<file path="src/rtl/riscv_pipe_pkg.sv">
// Shared types for the segmented RISC-V pipeline registers.
package riscv_pipe_pkg;

  localparam int XLEN_DEF       = 32;
  localparam int REG_ADDR_W_DEF = 5;
  localparam int FUNC3_W_DEF    = 3;

  typedef struct packed {
    logic jump_pc;
    logic instruction_func;
    logic force_jump;
    logic branch;
    logic mem_write;
    logic mem_read;
  } m_ctrl_t;

  typedef struct packed {
    logic reg_write;
    logic jump_rd;
    logic mem_to_reg;
  } wb_ctrl_t;

  typedef struct packed {
    logic [XLEN_DEF-1:0]       adder_sum;
    logic [XLEN_DEF-1:0]       alu_result;
    logic                      alu_zero;
    logic [XLEN_DEF-1:0]       read_data_2;
    logic [FUNC3_W_DEF-1:0]    func3;
    logic [REG_ADDR_W_DEF-1:0] rd;
  } ex_mem_payload_t;

  localparam m_ctrl_t  M_CTRL_NOP  = '0;
  localparam wb_ctrl_t WB_CTRL_NOP = '0;

endpackage

</file>
<file path="src/rtl/pipe_skid_buffer.sv">
// Generic valid/ready register with optional 2-entry skid and sync flush; 1-cycle latency.
// Backpressure: with skid, in_ready depends only on held state; without, in_ready follows out_ready.
module pipe_skid_buffer #(
  parameter int                DATA_W   = 8,
  parameter bit                SKID_EN  = 1'b1,
  parameter logic [DATA_W-1:0] CLR_MASK = '0
) (
  input  logic              clk,
  input  logic              rst_n,
  input  logic              flush,
  input  logic              in_valid,
  output logic              in_ready,
  input  logic [DATA_W-1:0] in_data,
  output logic              out_valid,
  input  logic              out_ready,
  output logic [DATA_W-1:0] out_data
);

  logic              main_valid;
  logic [DATA_W-1:0] main_data;
  logic              accept;
  logic              xfer;

  assign accept    = in_valid && in_ready && !flush;
  assign xfer      = main_valid && out_ready;
  assign out_valid = main_valid;
  assign out_data  = main_data;

  generate
    if (SKID_EN) begin : g_skid
      logic              skid_valid;
      logic [DATA_W-1:0] skid_data;

      assign in_ready = rst_n && !skid_valid;

      // Skid only fills when main is held, so it always drains into main first.
      always_ff @(posedge clk) begin
        if (!rst_n) begin
          main_valid <= 1'b0;
          main_data  <= '0;
          skid_valid <= 1'b0;
          skid_data  <= '0;
        end else if (flush) begin
          main_valid <= 1'b0;
          skid_valid <= 1'b0;
          main_data  <= main_data & ~CLR_MASK;
          skid_data  <= skid_data & ~CLR_MASK;
        end else if (skid_valid && xfer) begin
          main_data  <= skid_data;
          skid_valid <= 1'b0;
        end else if (accept && (!main_valid || xfer)) begin
          main_data  <= in_data;
          main_valid <= 1'b1;
        end else if (accept) begin
          skid_data  <= in_data;
          skid_valid <= 1'b1;
        end else if (xfer) begin
          main_valid <= 1'b0;
        end
      end
    end else begin : g_noskid
      assign in_ready = rst_n && (out_ready || !main_valid);

      always_ff @(posedge clk) begin
        if (!rst_n) begin
          main_valid <= 1'b0;
          main_data  <= '0;
        end else if (flush) begin
          main_valid <= 1'b0;
          main_data  <= main_data & ~CLR_MASK;
        end else if (accept) begin
          main_data  <= in_data;
          main_valid <= 1'b1;
        end else if (xfer) begin
          main_valid <= 1'b0;
        end
      end
    end
  endgenerate

endmodule

</file>
<file path="src/rtl/pipe_reg_ex_mem_skid.sv">
// EX/MEM pipeline register: payload + M/WB control, forwarding tap, stall counter; 1-cycle latency.
// Backpressure: 2-entry skid absorbs one extra beat; in_ready is not combinational on out_ready.
module pipe_reg_ex_mem_skid
  import riscv_pipe_pkg::*;
#(
  parameter int XLEN       = XLEN_DEF,
  parameter int REG_ADDR_W = REG_ADDR_W_DEF,
  parameter int FUNC3_W    = FUNC3_W_DEF,
  parameter bit SKID_EN    = 1'b1,
  parameter int CNT_W      = 16
) (
  input  logic                  CLK,
  input  logic                  RESET_N,
  input  logic                  flush,
  input  logic                  in_valid,
  output logic                  in_ready,
  input  ex_mem_payload_t       in_payload,
  input  m_ctrl_t               in_m,
  input  wb_ctrl_t              in_wb,
  output logic                  out_valid,
  input  logic                  out_ready,
  output ex_mem_payload_t       out_payload,
  output m_ctrl_t               out_m,
  output wb_ctrl_t              out_wb,
  output logic                  fwd_valid,
  output logic [REG_ADDR_W-1:0] fwd_rd,
  output logic [XLEN-1:0]       fwd_value,
  output logic [CNT_W-1:0]      stall_cnt
);

  localparam int PAYLOAD_W = 3 * XLEN + 1 + FUNC3_W + REG_ADDR_W;
  localparam int CTRL_W    = $bits(m_ctrl_t) + $bits(wb_ctrl_t);
  localparam int DATA_W    = PAYLOAD_W + CTRL_W;
  // Control bits sit in the low slice so flush can clear them without touching data.
  localparam logic [DATA_W-1:0] CTRL_MASK = {{PAYLOAD_W{1'b0}}, {CTRL_W{1'b1}}};

  logic [DATA_W-1:0]    buf_in;
  logic [DATA_W-1:0]    buf_out;
  logic [PAYLOAD_W-1:0] held_payload;
  m_ctrl_t              held_m;
  wb_ctrl_t             held_wb;

  assign buf_in = {in_payload, in_m, in_wb};
  assign {held_payload, held_m, held_wb} = buf_out;

  pipe_skid_buffer #(
    .DATA_W  (DATA_W),
    .SKID_EN (SKID_EN),
    .CLR_MASK(CTRL_MASK)
  ) u_buf (
    .clk      (CLK),
    .rst_n    (RESET_N),
    .flush    (flush),
    .in_valid (in_valid),
    .in_ready (in_ready),
    .in_data  (buf_in),
    .out_valid(out_valid),
    .out_ready(out_ready),
    .out_data (buf_out)
  );

  assign out_payload = held_payload;
  assign out_m       = out_valid ? held_m  : M_CTRL_NOP;
  assign out_wb      = out_valid ? held_wb : WB_CTRL_NOP;

  assign fwd_valid = out_valid && out_wb.reg_write && (out_payload.rd != '0);
  assign fwd_rd    = out_payload.rd;
  assign fwd_value = out_payload.alu_result;

  always_ff @(posedge CLK) begin
    if (!RESET_N) begin
      stall_cnt <= '0;
    end else if (out_valid && !out_ready && !flush && (stall_cnt != {CNT_W{1'b1}})) begin
      stall_cnt <= stall_cnt + 1'b1;
    end
  end

endmodule

</file>
<file path="config.mk">
export PLATFORM = ihp-sg13g2
export DESIGN_NAME = pipe_reg_ex_mem_skid
export DESIGN_NICKNAME = d
export VERILOG_FILES = /design/src/rtl/riscv_pipe_pkg.sv /design/src/rtl/pipe_skid_buffer.sv /design/src/rtl/pipe_reg_ex_mem_skid.sv
export SDC_FILE = /design/constraint.sdc
export NUM_CORES = 1
export LEC_CHECK = 0
export ABC_AREA = 1
export BUFFER_PORTS_ARGS = -buffer_cell sg13g2_buf_4
export CORE_MARGIN = 24
export CORE_UTILIZATION = 50
export DETAILED_ROUTE_END_ITERATION = 12
export GPL_TIMING_DRIVEN = 0
export PLACE_DENSITY = 0.85
export SYNTH_ARGS = -nofsm -noshare
export SYNTH_HDL_FRONTEND = slang
export SYNTH_SLANG_ARGS = --single-unit
</file>
<file path="constraint.sdc">
create_clock -name CLK -period 1.7 [get_ports CLK]
set_clock_uncertainty 0.2 [all_clocks]
set_input_delay 0.34 -clock CLK [delete_from_list [all_inputs] [get_ports CLK]]
set_output_delay 0.34 -clock CLK [all_outputs]
set_load 0.03 [all_outputs]
</file>
# Word-level counts from Yosys, hierarchy flattened
# Cells that the tools add are included.
dict set report op_classes {
  n_addsub 1
  n_eq_ne 2
  muxes 7
  bitwise 4
  n_reduce_logical 26
}
# operator n
set ops {}
lappend ops {{114-bit 2-to-1 mux} 2}
lappend ops {{16-bit by 1-bit adder with 16-bit output (second input constant)} 1}
lappend ops {{16-bit inequality test (second input constant)} 1}
lappend ops {{1-bit logical AND} 11}
lappend ops {{6-bit 2-to-1 mux} 1}
lappend ops {{3-bit AND reduction} 2}
lappend ops {{5-bit nonzero test} 1}
lappend ops {{1-bit zero test} 4}
lappend ops {{1-bit NOT} 4}
lappend ops {{2-bit AND reduction} 2}
lappend ops {{4-bit AND reduction} 1}
lappend ops {{2-bit nonzero test} 2}
lappend ops {{1-bit 2-to-1 mux} 3}
lappend ops {{3-bit 2-to-1 mux} 1}
lappend ops {{3-bit OR reduction} 1}
lappend ops {{2-bit inequality test (second input constant)} 1}
lappend ops {{2-bit OR reduction} 1}
lappend ops {{1-bit logical OR} 1}
dict set report word_totals {
  regBits 246
  inputBits 119
  word_cells 47
}

# Logic depth before layout (Yosys ltp)
# Gate-level depths: netlist of the first run.
dict set report logic_depth {
  word_depth 7
  ltp_mapped 14
  mapped_depth_nobuf 11
}

# Modules after synthesis
# Synthesis of the first run repeated with hierarchy kept, for this count alone.
dict set report hier_totals {
  hier_cells 1684
  hier_area_um2 24864.5
}
# mod n_inst cells_per_inst area_per_inst_um2
set by_module_without_submodules {}
lappend by_module_without_submodules {pipe_skid_buffer 1 1505 22632.8}
lappend by_module_without_submodules {pipe_reg_ex_mem_skid 1 179 2231.7}

# Worst setup path after synthesis of the first run
# OpenSTA, ideal clock, no wires.
dict set report synth_path {
  path_type {register -> register}
  startpoint {register stall_cnt[1]}
  endpoint {register stall_cnt[9]}
  t_arrival_ps 1638
  t_required_ps 1382
  setup_slack_ps -257
  path_stages_with_launch 13
  synth_period_minus_slack_ps 1957
  path_cell_list {dfrbpq_1 -> nand2_2 -> nor3_2 -> nand4_1 -> nor3_2 -> nand4_1 -> nor3_2 -> nand3_1 -> buf_4 -> nand2_2 -> inv_8 -> nor2_2 -> nor2_1}
}
dict set report synth_via {
  elab_chain_cells 2
  elab_cells_between_ends 3
  cone_classes {1 x add/sub; 1 x eq/ne; 1 x reduce/logical}
}
# element line_no
set synth_rtl {}
lappend synth_rtl {{start: declaration} pipe_reg_ex_mem_skid.sv:28} ;# output logic [CNT_W-1:0] stall_cnt
lappend synth_rtl {{start signal: assignment} pipe_reg_ex_mem_skid.sv:74} ;# stall_cnt <= stall_cnt + 1'b1;
lappend synth_rtl {{parallel branches: the longest is 2 deep, another holds 16-bit by 1-bit adder with 16-bit output} --}
# Several ways; the timed one is not identified.
# A chain may end at the register's enable or synchronous reset.

# Final worst setup path of the first run
dict set report layout_path {
  startpoint {register stall_cnt[0]}
  endpoint {register stall_cnt[8]}
}
# The elaborated chain is that of the path after synthesis.

==> summary by stage, run 1 <==
Setup path
The worst register-to-register path has a depth of 15. The critical path ends at stall_cnt[8]$_SDFFE_PN0P_. The critical path is of the reg2reg type. The launching point of the worst reg2reg path is stall_cnt[0]$_SDFFE_PN0P_.

The type of destination of the critical path is a flop. The critical path's top delay family is simple AND/OR/NAND/NOR gates. The endpoint identified for the worst register-to-register timing path is stall_cnt[8]$_SDFFE_PN0P_. The highest cell delay on the worst timing path is 190 ps. The slowest stage cell on the critical path is sg13g2_dfrbpq_2.

Walking the worst path, the cells encountered are nand2_2 > nor3_2 > nand4_1 > buf_2 > nor3_2 > nand4_1 > buf_2 > nor3_2 > nand3_1 > buf_4 > buf_8 > buf_16 > nand3_1 > nand2_1 > nor2_1. The setup slack on the worst flop-to-flop path is -270 ps. The cell type with the highest occurrence count on the critical path is sg13g2_nor3_2. The largest fanout on the critical path is 8. The number of logic stages on the critical path including buffering is 15. For the worst setup path, the data required time is 1660 ps. STA puts the critical path data arrival time at 1930 ps. The worst setup path startpoint is stall_cnt[0]$_SDFFE_PN0P_. The type of origin of the critical path is a flop. The critical path buffer and inverter count is 5.

Timing
The period utilization is 116%. The setup total negative slack is -3130 ps. Static timing analysis puts the maximum clock frequency at 0.508 GHz. The shortest clock period the worst path allows after layout is 1970 ps.

Setup repair after global routing could not meet its margin everywhere. The total count of hold-check failures in the final report is 0. Setup violations remaining at the end of the flow were counted as 16. Measured against its own limit, the worst slew margin works out to 87.1%. For the pin with the worst max-slew slack, the measured transition is 324 ps. The final setup slack of the worst path is -269 ps.

The final max-slew violation count is 0. The number of max-fanout violations in the final report was 0.

Power
The relative contribution of the clock network to total power is 35.2%. The internal power contribution is 11.5 mW. The maximum vdd drop is 10.2 mV.

In this run switching power makes up 16.4% of total power. The logic gate share of total power is 6.6%. In this run, flip-flops and latches consume 58.2% of the power. For this design the static power due to leakage is 963 nW.

Dividing total power by cell area gives a power density of 439 nW/um2. The total net switching power is 2.26 mW.

Global routing
Entering global routing, the biggest net connects 9 pins. The initial antenna violation count is 0. The overall track demand over capacity in global routing is 11.9%. The total overflow left after global routing is 0. The number of global-route vias before repair came to 11900. The first-pass GRT wire length is 89700 um.

Clock tree
The deepest clock path buffer count is 3. In this run the clock root is driven by a sg13g2_buf_8. The clock latency of the later-clocked register in the worst-skew pair is 290 ps. The clock sink count is 246. The CTS tree is done.

TritonCTS created 40 clock buffers. The clock-pin slew on the worst setup and hold paths is 30 ps. The H-tree was split into 3 levels.

Detailed routing
After detailed routing, the average wire length per cell comes to 28.0 um. The detailed router placed 12000 vias in this run. The detail route stage leaves a number of antenna-violating nets equal to 0. The count of routing violations after the opening detailed-route iteration is 890. In the routed design, unresolved DRC markers number 0. The detailed-router iteration count before antenna repair is 5.

The routed wire length is 60400 um. Using the TritonRoute via totals, the vias-per-cell ratio works out to 5.56.

Synthesis
The synthesized netlist devotes 24.1% of its cell area to compound gates. Ranked by total cell area, the synthesized netlist is headed by sg13g2_dfrbpq_1 55%, sg13g2_a21oi_1 14%, sg13g2_o21ai_1 9.9%, sg13g2_buf_1 7.3%, sg13g2_nor2_1 4.3%. The share of the Yosys chip area taken by registers is 55.3%. In the synthesized netlist, the number of instances is 1437. The synthesized netlist contains 23 unique library cells. The cell type with the largest total area after synthesis is sg13g2_dfrbpq_1. The count of warnings emitted by yosys is 1. In this run the cell area of the synthesized design comes to 21800 um2. Of the total synthesized cell area, the portion taken by XOR and XNOR cells is 0.733%.

Averaged over all synthesized cells, the footprint is 15.2 um2. The area share of the largest cell type after synthesis is 55.3%. The dominant combinational cell family by area after synthesis is compound AO/OA/AOI/OAI gates.

After synthesis, the share of cell area in mux cells is 0%. The basic-gate share of the synthesized area counting and, or, nand and nor cells is 7.51%. The flop and latch count out of synthesis is 246.

Floorplanning
The height of the die is 257 um. 289 I/O pins were placed. The floorplan step defined a die boundary enclosing 65900 um2.

The cell row count is 54. During tapcell insertion the tool placed 0 well taps. In this run the horizontal extent of the chip is 257 um.

The floorplan step defined a core boundary enclosing 42500 um2. The initial cell density of the core is 51.3%.

Final layout
The layout has 1837 filler cells. The area growth from synthesis to layout is 43.7%. The number of antenna diodes in the final layout is 0. In the final layout, the share of cells above drive strength 1 is 21.5%. In the final design database the tool counted 2277 nets. Once layout is done, the placed cells without fillers occupy 31300 um2.

Run status
The flow ran to the end, but the final reports show violations. The final reports fail on setup timing.

Placement
The HPWL reported at the end of detailed placement is 47100 um. The count of input and output buffers is 287. The cell area after placement is 28700 um2. The last weighted congestion value of the routability-driven placer is 0.611.

Hold path
In this run the most critical hold path is launched from in_payload[88]. The type of the most critical hold path is in2reg. Counting instances, the worst hold path has a depth of 3.

Run
The number of maximum-capacitance constraint violations is 0.
[how the worst min path moves through the flow]
stage	endpoint
3_3_place_gp	u_buf.g_skid.skid_data[18]$_SDFFE_PN0P_
3_5_place_dp	u_buf.out_data[5]$_SDFFE_PP0P_
4_1_cts	u_buf.g_skid.skid_data[111]$_SDFFE_PN0P_
2_1_floorplan	u_buf.out_data[1]$_SDFFE_PP0P_
5_1_grt	u_buf.g_skid.skid_data[111]$_SDFFE_PN0P_
6_report	u_buf.g_skid.skid_data[97]$_SDFFE_PN0P_
[power groups by stage]
| stage | sequential (mW) | clock [mW] | combinational (mW) |
|---|---|---|---|
| after floorplan | 8.05 | 0 | 0.428 |
| after global placement | 8.06 | 0 | 0.804 |
| after detailed placement | 8.07 | 0 | 0.848 |
| after CTS | 8.00 | 4.84 | 0.871 |
| after global routing | 8.01 | 5.05 | 0.984 |
| final | 8.00 | 4.84 | 0.908 |
[logic make-up (layout without fill, tap and decap cells)]
| logic type | Yosys count | in the layout |
|---|---|---|
| AOI/OAI and AO/OA | 578 | 578 |
| buffers and inverters | 393 | 869 |
| DFF | 246 | 246 |
| and+or+nand+nor | 208 | 208 |
| xor gates and xnor gates | 11 | 11 |
| other | 1 | 246 |
[area by class of cell]
type	instances	area (um2)	share of cell area [%]
timing repair buffer	435	5770	18.4
tie	246	1790	5.70
inverter	145	826	2.63
multi-input combinational	797	7110	22.7
sequential	246	12100	38.5
clock buffer	41	1660	5.31
buffer	247	2110	6.72
clock inverter	1	7.26	0.0232
[metrics by stage]
stage,utilization [%],instances,hold slack (ps),total power [mW],setup slack (ps)
5_1_grt,73.7,2158,0.0462,14.0,-372
3_5_place_dp,67.6,2072,80.6,8.92,-1100
3_3_place_gp,65.8,1969,78.8,8.87,-382
2_1_floorplan,-,1682,65.5,8.48,-202
4_1_cts,73.1,2151,3.60,13.7,-153
6_report,73.7,2158,29.9,13.8,-269
[state kept, by name, summed over array words and instances (netlist names)]
register                 flops
u_buf.g_skid.skid_valid      1
u_buf.out_data             114
u_buf.g_skid.skid_data     114
stall_cnt                   16
u_buf.out_valid              1
[Yosys cell counts (all sizes together)]
| cell type | n |
|---|---|
| a21oi | 340 |
| o21ai | 237 |
| tiehi | 1 |
| buf | 248 |
| a22oi | 1 |
| dfrbpq | 246 |
| nor3 | 5 |
| nand2b | 3 |
| nand3 | 21 |
| nand2 | 37 |
| nand4 | 2 |
| xnor2 | 11 |
| nor2b | 1 |
| inv | 145 |
| nor2 | 139 |
[worst reg2reg max path, stage by stage, from the launching register on]
cell,delay (ps)
sg13g2_dfrbpq_2,190
sg13g2_nand2_2,80
sg13g2_nor3_2,140
sg13g2_nand4_1,120
sg13g2_buf_2,110
sg13g2_nor3_2,130
sg13g2_nand4_1,120
sg13g2_buf_2,120
sg13g2_nor3_2,80
sg13g2_nand3_1,100
sg13g2_buf_4,100
sg13g2_buf_8,80
sg13g2_buf_16,70
sg13g2_nand3_1,40
sg13g2_nand2_1,60
sg13g2_nor2_1,90
[cell usage in the layout (no fill, tap or decap)]
master	instances
sg13g2_dfrbpq_1	241
sg13g2_inv_8	2
sg13g2_nor3_2	3
sg13g2_o21ai_1	237
sg13g2_buf_8	37
sg13g2_nand2b_1	3
sg13g2_nand2_1	30
sg13g2_buf_4	304
sg13g2_nand3_1	21
sg13g2_a21oi_2	5
sg13g2_buf_16	36
sg13g2_tiehi	246
sg13g2_nor3_1	2
sg13g2_nand4_1	2
sg13g2_dfrbpq_2	5
sg13g2_nor2b_1	1
sg13g2_inv_1	139
sg13g2_inv_2	4
sg13g2_a21oi_1	335
sg13g2_nand2_2	7
sg13g2_nor2_1	123
sg13g2_dlygate4sd3_1	4
sg13g2_buf_2	43
sg13g2_a22oi_1	1
sg13g2_nor2_2	16
sg13g2_inv_4	1
sg13g2_buf_1	299
sg13g2_xnor2_1	11
[routing by layer]
| metal | wire length [um] | track usage (%) |
|---|---|---|
| Metal4 | 3370 | 0.946 |
| Metal2 | 31300 | 30.0 |
| Metal3 | 25700 | 18.0 |
| Metal5 | 1 | 0 |
[repair_timing]
item	CTS	global route
resized for setup	93	35
pin swaps	17	21
setup buffers	45	10
setup endpoints to repair	227	212
hold buffers	1	3
hold endpoints to repair	1	3
(Power assumes the default switching activity.)
==> run 2, diff against run 1 <==
--- a/config.mk
+++ b/config.mk
@@ -12,6 +12,7 @@
 export DETAILED_ROUTE_END_ITERATION = 12
 export GPL_TIMING_DRIVEN = 0
 export PLACE_DENSITY = 0.85
+export SKIP_CTS_REPAIR_TIMING = 1
 export SYNTH_ARGS = -nofsm -noshare
 export SYNTH_HDL_FRONTEND = slang
 export SYNTH_SLANG_ARGS = --single-unit
==> run 2 against run 1 <==
The flow still finishes with violations (setup timing); sequential power about the same; via count down 1.2%; wire length down 1.5%.
==> summary by stage, run 2 (synthesis results as in run 1) <==
Run status
The flow ran to the end, but the final reports show violations. The checks that failed: setup timing.

Power
The power density of the placed cells came to 436 nW/um2 (-0.65%). The maximum vdd drop came to 5.85 mV (-42%). The standby leakage power was 957 nW (-0.63%).

Final layout
The final core area utilization is 74.2% (+0.47 points). The number of standard cells in the layout, taps in and fillers out is 2155 (-0.14%). Compared with the post-synthesis result, the final layout area differs by 44.7%. The library cells used most frequently in the layout, excluding fill and tap cells, are 337 x sg13g2_a21oi_1, 306 x sg13g2_buf_4, 299 x sg13g2_buf_1. The area of combinational cells with multiple inputs came to 7090 um2 (-0.31%).

Leaving out fill and tap cells, the most frequent cell in the layout is sg13g2_a21oi_1. The fraction of layout cells with a size suffix above 1 is 21.3% (-0.11 points). The final net count is 2274 (-0.13%). The antenna cell count came to 0 (unchanged). The fill cell instance count of the final layout is 1828 (-0.49%). The footprint of the flip-flops and latches was 12100 um2 (about the same).

Clock tree
The clock-pin slew on the worst setup and hold paths is 30 ps (about the same). The clock sink count was 246 (unchanged). The number of buffers inserted during clock tree synthesis is 40 (unchanged).

The clock latency of the later-clocked register in the worst-skew pair is 290 ps (about the same). The root buffer cell is sg13g2_buf_8. The level count of the clock H-tree was 3 (unchanged). The CTS tree is done.

The deepest clock path buffer count is 3 (unchanged).

Global routing
The initial antenna violation count is 0 (unchanged). The overflow left after global routing is 0 (unchanged). The number of global-route vias before repair is 11600 (-2.4%).

The first-pass GRT wire length is 87000 um (-3.1%). The overall track demand over capacity in global routing is 11.5% (-0.38 points). The maximum number of pins on one net before global-route repair is 9 (unchanged).

Setup path
Among all stages on the critical path, the largest delay is contributed by sg13g2_nand4_1. The highest cell delay on the worst timing path came to 230 ps (+40 ps). The kind of critical path is reg2reg. In this run the critical register-to-register path is captured at stall_cnt[8]$_SDFFE_PN0P_. The required time of the critical path is 1650 ps (about the same). The type of destination of the critical path is a flop. The worst setup path startpoint is stall_cnt[0]$_SDFFE_PN0P_. The critical path's top delay family is simple AND/OR/NAND/NOR gates. The type of origin of the critical path is a flop.

The critical path buffer and inverter count is 4 (-1). The cell count of the worst reg-to-reg path is 14 (-1). The worst register-to-register path begins at stall_cnt[0]$_SDFFE_PN0P_.

The largest fanout on the critical path is 7 (-1). The setup slack on the worst flop-to-flop path is -480 ps (-210 ps). The signal on the critical path passes through nand2_2 > nor3_2 > nand4_1 > nor3_2 > nand4_1 > buf_2 > nor3_2 > nand3_1 > buf_4 > buf_8 > buf_16 > nand3_1 > nand2_1 > nor2_1. The critical path data arrival time is 2130 ps (+200 ps). The cell that appears most often on the critical path is sg13g2_nor3_2.

Timing
The slew at the pin closest to its max-slew limit is 328 ps (+3.25 ps). The maximum frequency from static timing analysis is 0.460 GHz (-9.5%). The setup total negative slack is -5970 ps (-2840 ps). The final max-slew violation count is 0 (unchanged). The setup-violating endpoint count in the final report is 16 (unchanged).

Setup repair after global routing could not meet its margin everywhere. The worst slack on hold paths is 28.8 ps (-1.19 ps). The relative slew slack is 86.9% (-0.13 points). The shortest clock period the worst path allows after layout is 2180 ps (+206 ps). The total count of hold-check failures in the final report was 0 (unchanged).

The number of max-fanout violations in the final report came to 0 (unchanged). The period utilization is 128% (+12 points). The final setup slack of the worst path is -475 ps (-206 ps).

Placement
The worst slack at placement is -1100 ps (unchanged). The last weighted congestion value of the routability-driven placer is 0.611 (unchanged). The post-placement cell count was 2072 (unchanged). The count of input and output buffers was 287 (unchanged). The HPWL reported at the end of detailed placement is 47100 um (unchanged).

Hold path
The hold path endpoint is u_buf.g_skid.skid_data[97]$_SDFFE_PN0P_. The startpoint identified for the worst hold timing path is in_payload[88]. The type of the most critical hold path is in2reg. The hold path depth is 3 (unchanged).

Detailed routing
The number of vias per cell after detailed routing came to 5.50 (-1.1%). The post-route Metal2 wirelength is 31100 um (-0.61%). The count of routing violations after the opening detailed-route iteration was 879 (-1.2%).

The routed wire length was 59500 um (-1.5%). The wire length on Metal3 is 25400 um (-1.0%). The sum of Metal4 wire segment lengths after detailed routing was 2890 um (-14%). The average wire length per cell after detail routing is 27.6 um (-1.4%). The DRC violations left is 0 (unchanged). The detailed-router iteration count before antenna repair is 5 (unchanged).

The via total after detailed routing is 11900 (-1.2%). The remaining antenna violation count is 0 (unchanged).

Floorplanning
The die boundary width is 257 um (unchanged). The tapcell count is 0 (unchanged). The area of the core is 42500 um2 (unchanged). The cell row count is 54 (unchanged). The initial cell density of the core is 51.3% (unchanged). The total die area was 65900 um2 (unchanged). The height of the die was 257 um (unchanged). The number of top-level pins is 289 (unchanged).

Run
The number of maximum-capacitance constraint violations came to 0 (unchanged).
==> run 2: cell count changes in the layout (fill, tap and decap cells not counted), sizes merged <==
cell,before,now
dlygate4sd3,4,1
==> run 2: metrics by stage <==
step / area [um2] / power (mW)
CTS: 30400 / 13.7
finish: 31500 / 13.8
global route: 31500 / 14.1
floorplan: 23800 / 8.48
global placement: 28000 / 8.87
detailed placement: 28700 / 8.92
==> run 2: metal layers <==
metal   track usage, %  part of all wire, %
Metal2            29.2                   52
Metal3            17.6                   43
Metal4           0.483                  4.9
Metal5               0                0.050
==> run 2: power by group <==
group / total, mW / internal [mW] / switching (mW)
registers: 8.00 / 7.96 / 0.0393
logic: 0.918 / 0.416 / 0.502
clock network: 4.83 / 3.12 / 1.71
==> run 2: worst min-delay path, cell delays in order <==
cell,delay (ps)
sg13g2_buf_4,60
sg13g2_inv_1,40
sg13g2_a21oi_1,50
==> run 2: how the worst max path moves through the flow <==
stage,to,slack (ps),cells past startpoint
after detailed placement,u_buf.out_data[107]$_SDFFE_PN0P_,-1100,17
after global placement,stall_cnt[13]$_SDFFE_PN0P_,-380,11
after global routing,stall_cnt[8]$_SDFFE_PN0P_,-650,14
final,stall_cnt[8]$_SDFFE_PN0P_,-480,14
after CTS,u_buf.out_data[75]$_SDFFE_PN0P_,-800,17
after floorplan,stall_cnt[9]$_SDFFE_PN0P_,-200,12
==> run 2: area by class of cell <==
| type | instances | area share, % |
|---|---|---|
| flip-flops and latches | 246 | 38.3 |
| multi-input cells | 797 | 22.5 |
| repair buffers | 431 | 18.7 |
| plain buffers | 248 | 6.99 |
| tie cells | 246 | 5.66 |
| clock buffers | 41 | 5.28 |
| inverters | 145 | 2.66 |
| clock inverters | 1 | 0.0230 |
==> run 3, diff against run 2 <==
--- a/config.mk
+++ b/config.mk
@@ -8,10 +8,10 @@
 export ABC_AREA = 1
 export BUFFER_PORTS_ARGS = -buffer_cell sg13g2_buf_4
 export CORE_MARGIN = 24
-export CORE_UTILIZATION = 50
+export CORE_UTILIZATION = 40
 export DETAILED_ROUTE_END_ITERATION = 12
 export GPL_TIMING_DRIVEN = 0
-export PLACE_DENSITY = 0.85
+export PLACE_DENSITY = 0.71
 export SKIP_CTS_REPAIR_TIMING = 1
 export SYNTH_ARGS = -nofsm -noshare
 export SYNTH_HDL_FRONTEND = slang
==> constraint.sdc (replaced) <==
create_clock -name CLK -period 1.7 [get_ports CLK]
set_clock_uncertainty 0.2 [all_clocks]
set_input_delay 0.085 -clock CLK [delete_from_list [all_inputs] [get_ports CLK]]
set_output_delay 0.085 -clock CLK [all_outputs]
set_load 0.03 [all_outputs]
==> run 3 against run 2 <==
The run ends with hold timing, setup timing unresolved; combinational power increased by 18%; first-iteration DRC count decreased by 30%; critical endpoint is now stall_cnt[13]$_SDFFE_PN0P_; largest cell class unchanged; die area increased by 20%; worst setup slack improved by 2.5 ps; final area increased by 5.1%; wire length increased by 2.2%; non-clock buffer count increased by 110; via count increased by 0.52%; critical path type unchanged; clock-buffer cell count unchanged; cell count increased by 5.1%; largest power group unchanged.
==> summary by stage, run 3 (synthesis results as in run 1) <==
Clock tree
The cell sitting at the root of the clock tree is a sg13g2_buf_8. The CTS tree is done. The clock sink count is 246 (unchanged). The clock latency of the later-clocked register in the worst-skew pair is 290 ps (about the same). The deepest clock path buffer count is 3 (unchanged). The number of buffers inserted during clock tree synthesis is 40 (unchanged). The level count of the clock H-tree is 3 (unchanged). The clock-pin slew on the worst setup and hold paths is 30 ps (about the same).

Power
The power density of the placed cells was 420 nW/um2 (-3.8%). The relative contribution of the clock network to total power is 34.8% (-0.3 points). The portion of total power attributed to sequential cells is 57.5% (-0.7 points). The maximum vdd drop is 7.35 mV (+26%). The standby leakage power is 1560 nW (+63%). The logic gate share of total power is 7.7% (+1.0 points). The total net switching power came to 2.29 mW (+1.9%). The fraction of power spent switching nets was 16.5% (+0.11 points). The internal power contribution was 11.6 mW (+1.1%). The final total power is 13.9 mW (+1.2%).

Detailed routing
The via total after detailed routing came to 11900 (+0.52%). The detailed-router iteration count before antenna repair is 5 (unchanged). The remaining antenna violation count is 0 (unchanged). The number of vias per cell after detailed routing is 5.26 (-4.4%). The routed wire length came to 60800 um (+2.2%). The DRC violations left is 0 (unchanged). The average wire length per cell after detail routing was 26.8 um (-2.8%).

The count of routing violations after the opening detailed-route iteration is 612 (-30%).

Floorplanning
The initial cell density of the core is 40.5% (-11 points). The height of the die is 281 um (+9.6%). The cell row count was 61 (+13%). The die boundary width came to 281 um (+9.6%). The tapcell count is 0 (unchanged).

The number of top-level pins is 289 (unchanged). The area of the core was 53800 um2 (+26%). The total die area is 79200 um2 (+20%).

Timing
The slew at the pin closest to its max-slew limit came to 375 ps (+47.2 ps). Setup repair after global routing could not meet its margin everywhere. The period utilization is 128% (-0.15 points).

The number of max-fanout violations in the final report is 0 (unchanged). The shortest clock period the worst path allows after layout was 2170 ps (-2.49 ps). The worst slack on hold paths is -3.52 ps (-32.3 ps). The total count of hold-check failures in the final report is 1 (+1).

The final setup slack of the worst path is -473 ps (+2.49 ps). The relative slew slack is 85.1% (-1.9 points). The maximum frequency from static timing analysis is 0.460 GHz (+0.11%).

The setup-violating endpoint count in the final report is 238 (+222). The final max-slew violation count was 0 (unchanged).

Global routing
The number of global-route vias before repair is 11700 (+0.33%). The overall track demand over capacity in global routing is 9.36% (-2.2 points). The initial antenna violation count is 0 (unchanged). The maximum number of pins on one net before global-route repair was 9 (unchanged). Metal2 is the most crowded layer. The first-pass GRT wire length is 86200 um (-0.92%). The overflow left after global routing is 0 (unchanged). The Metal4 capacity usage during global routing is 0.0748% (-0.41 points). The Metal3 capacity usage during global routing is 15.3% (-2.4 points). The Metal2 track demand over resource was 22.8% (-6.4 points).

Placement
The count of input and output buffers is 287 (unchanged). The HPWL reported at the end of detailed placement is 47400 um (+0.54%). The last weighted congestion value of the routability-driven placer is 0.586 (-4.1%). The cell area after placement is 28500 um2 (-0.80%). The post-placement cell count came to 2072 (unchanged).

Hold path
The type of the most critical hold path is in2reg.

Run status
The run finished, with violations left. The final reports fail on hold timing, setup timing.

Setup path
The required time of the critical path was 1670 ps (+20 ps). The worst setup path is launched from a flop. For this design, the slowest cell found on the critical path is sg13g2_nand4_1. The largest fanout on the critical path is 5 (-2). The critical path's top delay family is simple AND/OR/NAND/NOR gates. The highest cell delay on the worst timing path came to 290 ps (+60 ps). The critical path buffer and inverter count is 3 (-1). STA classifies the critical path endpoint as a flop. Walking the worst path, the cells encountered are nand2_2 > nor3_2 > nand4_1 > buf_2 > nor3_2 > nand4_1 > nor3_2 > nand3_1 > buf_4 > nand2_2 > buf_8 > nand2_2 > a21oi_2. The critical path data arrival time was 2140 ps (about the same). The kind of critical path is reg2reg.

Final layout
The finished layout cell area is 33200 um2 (+5.1%). The final core area utilization is 61.6% (-13 points). The antenna cell count is 0 (unchanged). The number of standard cells in the layout, taps in and fillers out was 2265 (+5.1%). The fill cell instance count of the final layout came to 2756 (+51%). The top cell types in the final layout, fill and taps aside, are 334 x sg13g2_a21oi_1, 308 x sg13g2_buf_4, 282 x sg13g2_buf_1.

The layout overhead on the synthesized area is 52.1%. The final net count is 2384 (+4.8%). Leaving out fill and tap cells, the most frequent cell in the layout is sg13g2_a21oi_1. The fraction of layout cells with a size suffix above 1 is 20.6% (-0.73 points).

Run
The number of maximum-capacitance constraint violations is 0 (unchanged).
[run 3: changes by cell type in the layout (fill, tap and decap cells not counted), moves of 3 or more]
cell / previous run / this run
sg13g2_a21oi_2: 3 / 6
sg13g2_buf_2: 39 / 45
sg13g2_buf_1: 299 / 282
sg13g2_a21oi_1: 337 / 334
sg13g2_dlygate4sd3_1: 1 / 122
sg13g2_buf_16: 46 / 34
sg13g2_buf_8: 29 / 39
[run 3: stage by stage]
step                      setup TNS, ps  hold WS [ps]  worst slack [ps]
final                            -62140         -3.52              -473
after global routing             -87760          1.42              -600
after CTS                       -110340          -253              -811
after detailed placement        -178080          66.2             -1120
after global placement           -74330          68.1              -445
after floorplan                   -2780         -3.03              -202
[run 3: per-layer routing]
layer,routed length [um],up-vias
Metal5,0,-
Metal4,1880,0
Metal3,26500,275
Metal2,32400,5398
Metal1,-,6252
[run 3: cell type report]
| cell class | instances | area, um2 | area share (%) |
|---|---|---|---|
| multi-input cells | 797 | 7100 | 21.4 |
| flip-flops and latches | 246 | 12100 | 36.4 |
| clock inverters | 1 | 7.26 | 0.0219 |
| repair buffers | 542 | 7690 | 23.2 |
| plain buffers | 247 | 2020 | 6.10 |
| clock buffers | 41 | 1660 | 5.02 |
| tie cells | 246 | 1790 | 5.38 |
| inverters | 145 | 822 | 2.48 |
[run 3: worst paths after layout]
kind	start	end	slack, ps	cells past startpoint
min reg2reg	u_buf.g_skid.skid_data[24]$_SDFFE_PN0P_	u_buf.g_skid.skid_data[24]$_SDFFE_PN0P_	90	2
min	flush	u_buf.g_skid.skid_data[4]$_SDFFE_PP0P_	-4	6
max	stall_cnt[0]$_SDFFE_PN0P_	stall_cnt[13]$_SDFFE_PN0P_	-470	13
max reg2reg	stall_cnt[0]$_SDFFE_PN0P_	stall_cnt[13]$_SDFFE_PN0P_	-470	13
[run 3: worst reg2reg max path, stage by stage (launching register included)]
cell and delay [ps]:
sg13g2_dfrbpq_2 190, sg13g2_nand2_2 70, sg13g2_nor3_2 170, sg13g2_nand4_1 140
sg13g2_buf_2 110, sg13g2_nor3_2 160, sg13g2_nand4_1 290, sg13g2_nor3_2 190
sg13g2_nand3_1 130, sg13g2_buf_4 110, sg13g2_nand2_2 80, sg13g2_buf_8 100
sg13g2_nand2_2 60, sg13g2_a21oi_2 60
[run 3: power groups by stage]
stage / Combinational, mW / Clock, mW / Sequential (mW)
6_report: 1.08 / 4.84 / 8.00
5_1_grt: 1.17 / 5.11 / 8.01
4_1_cts: 0.845 / 4.89 / 8.00
3_5_place_dp: 0.840 / 0 / 8.07
3_3_place_gp: 0.801 / 0 / 8.06
2_1_floorplan: 0.412 / 0 / 8.05
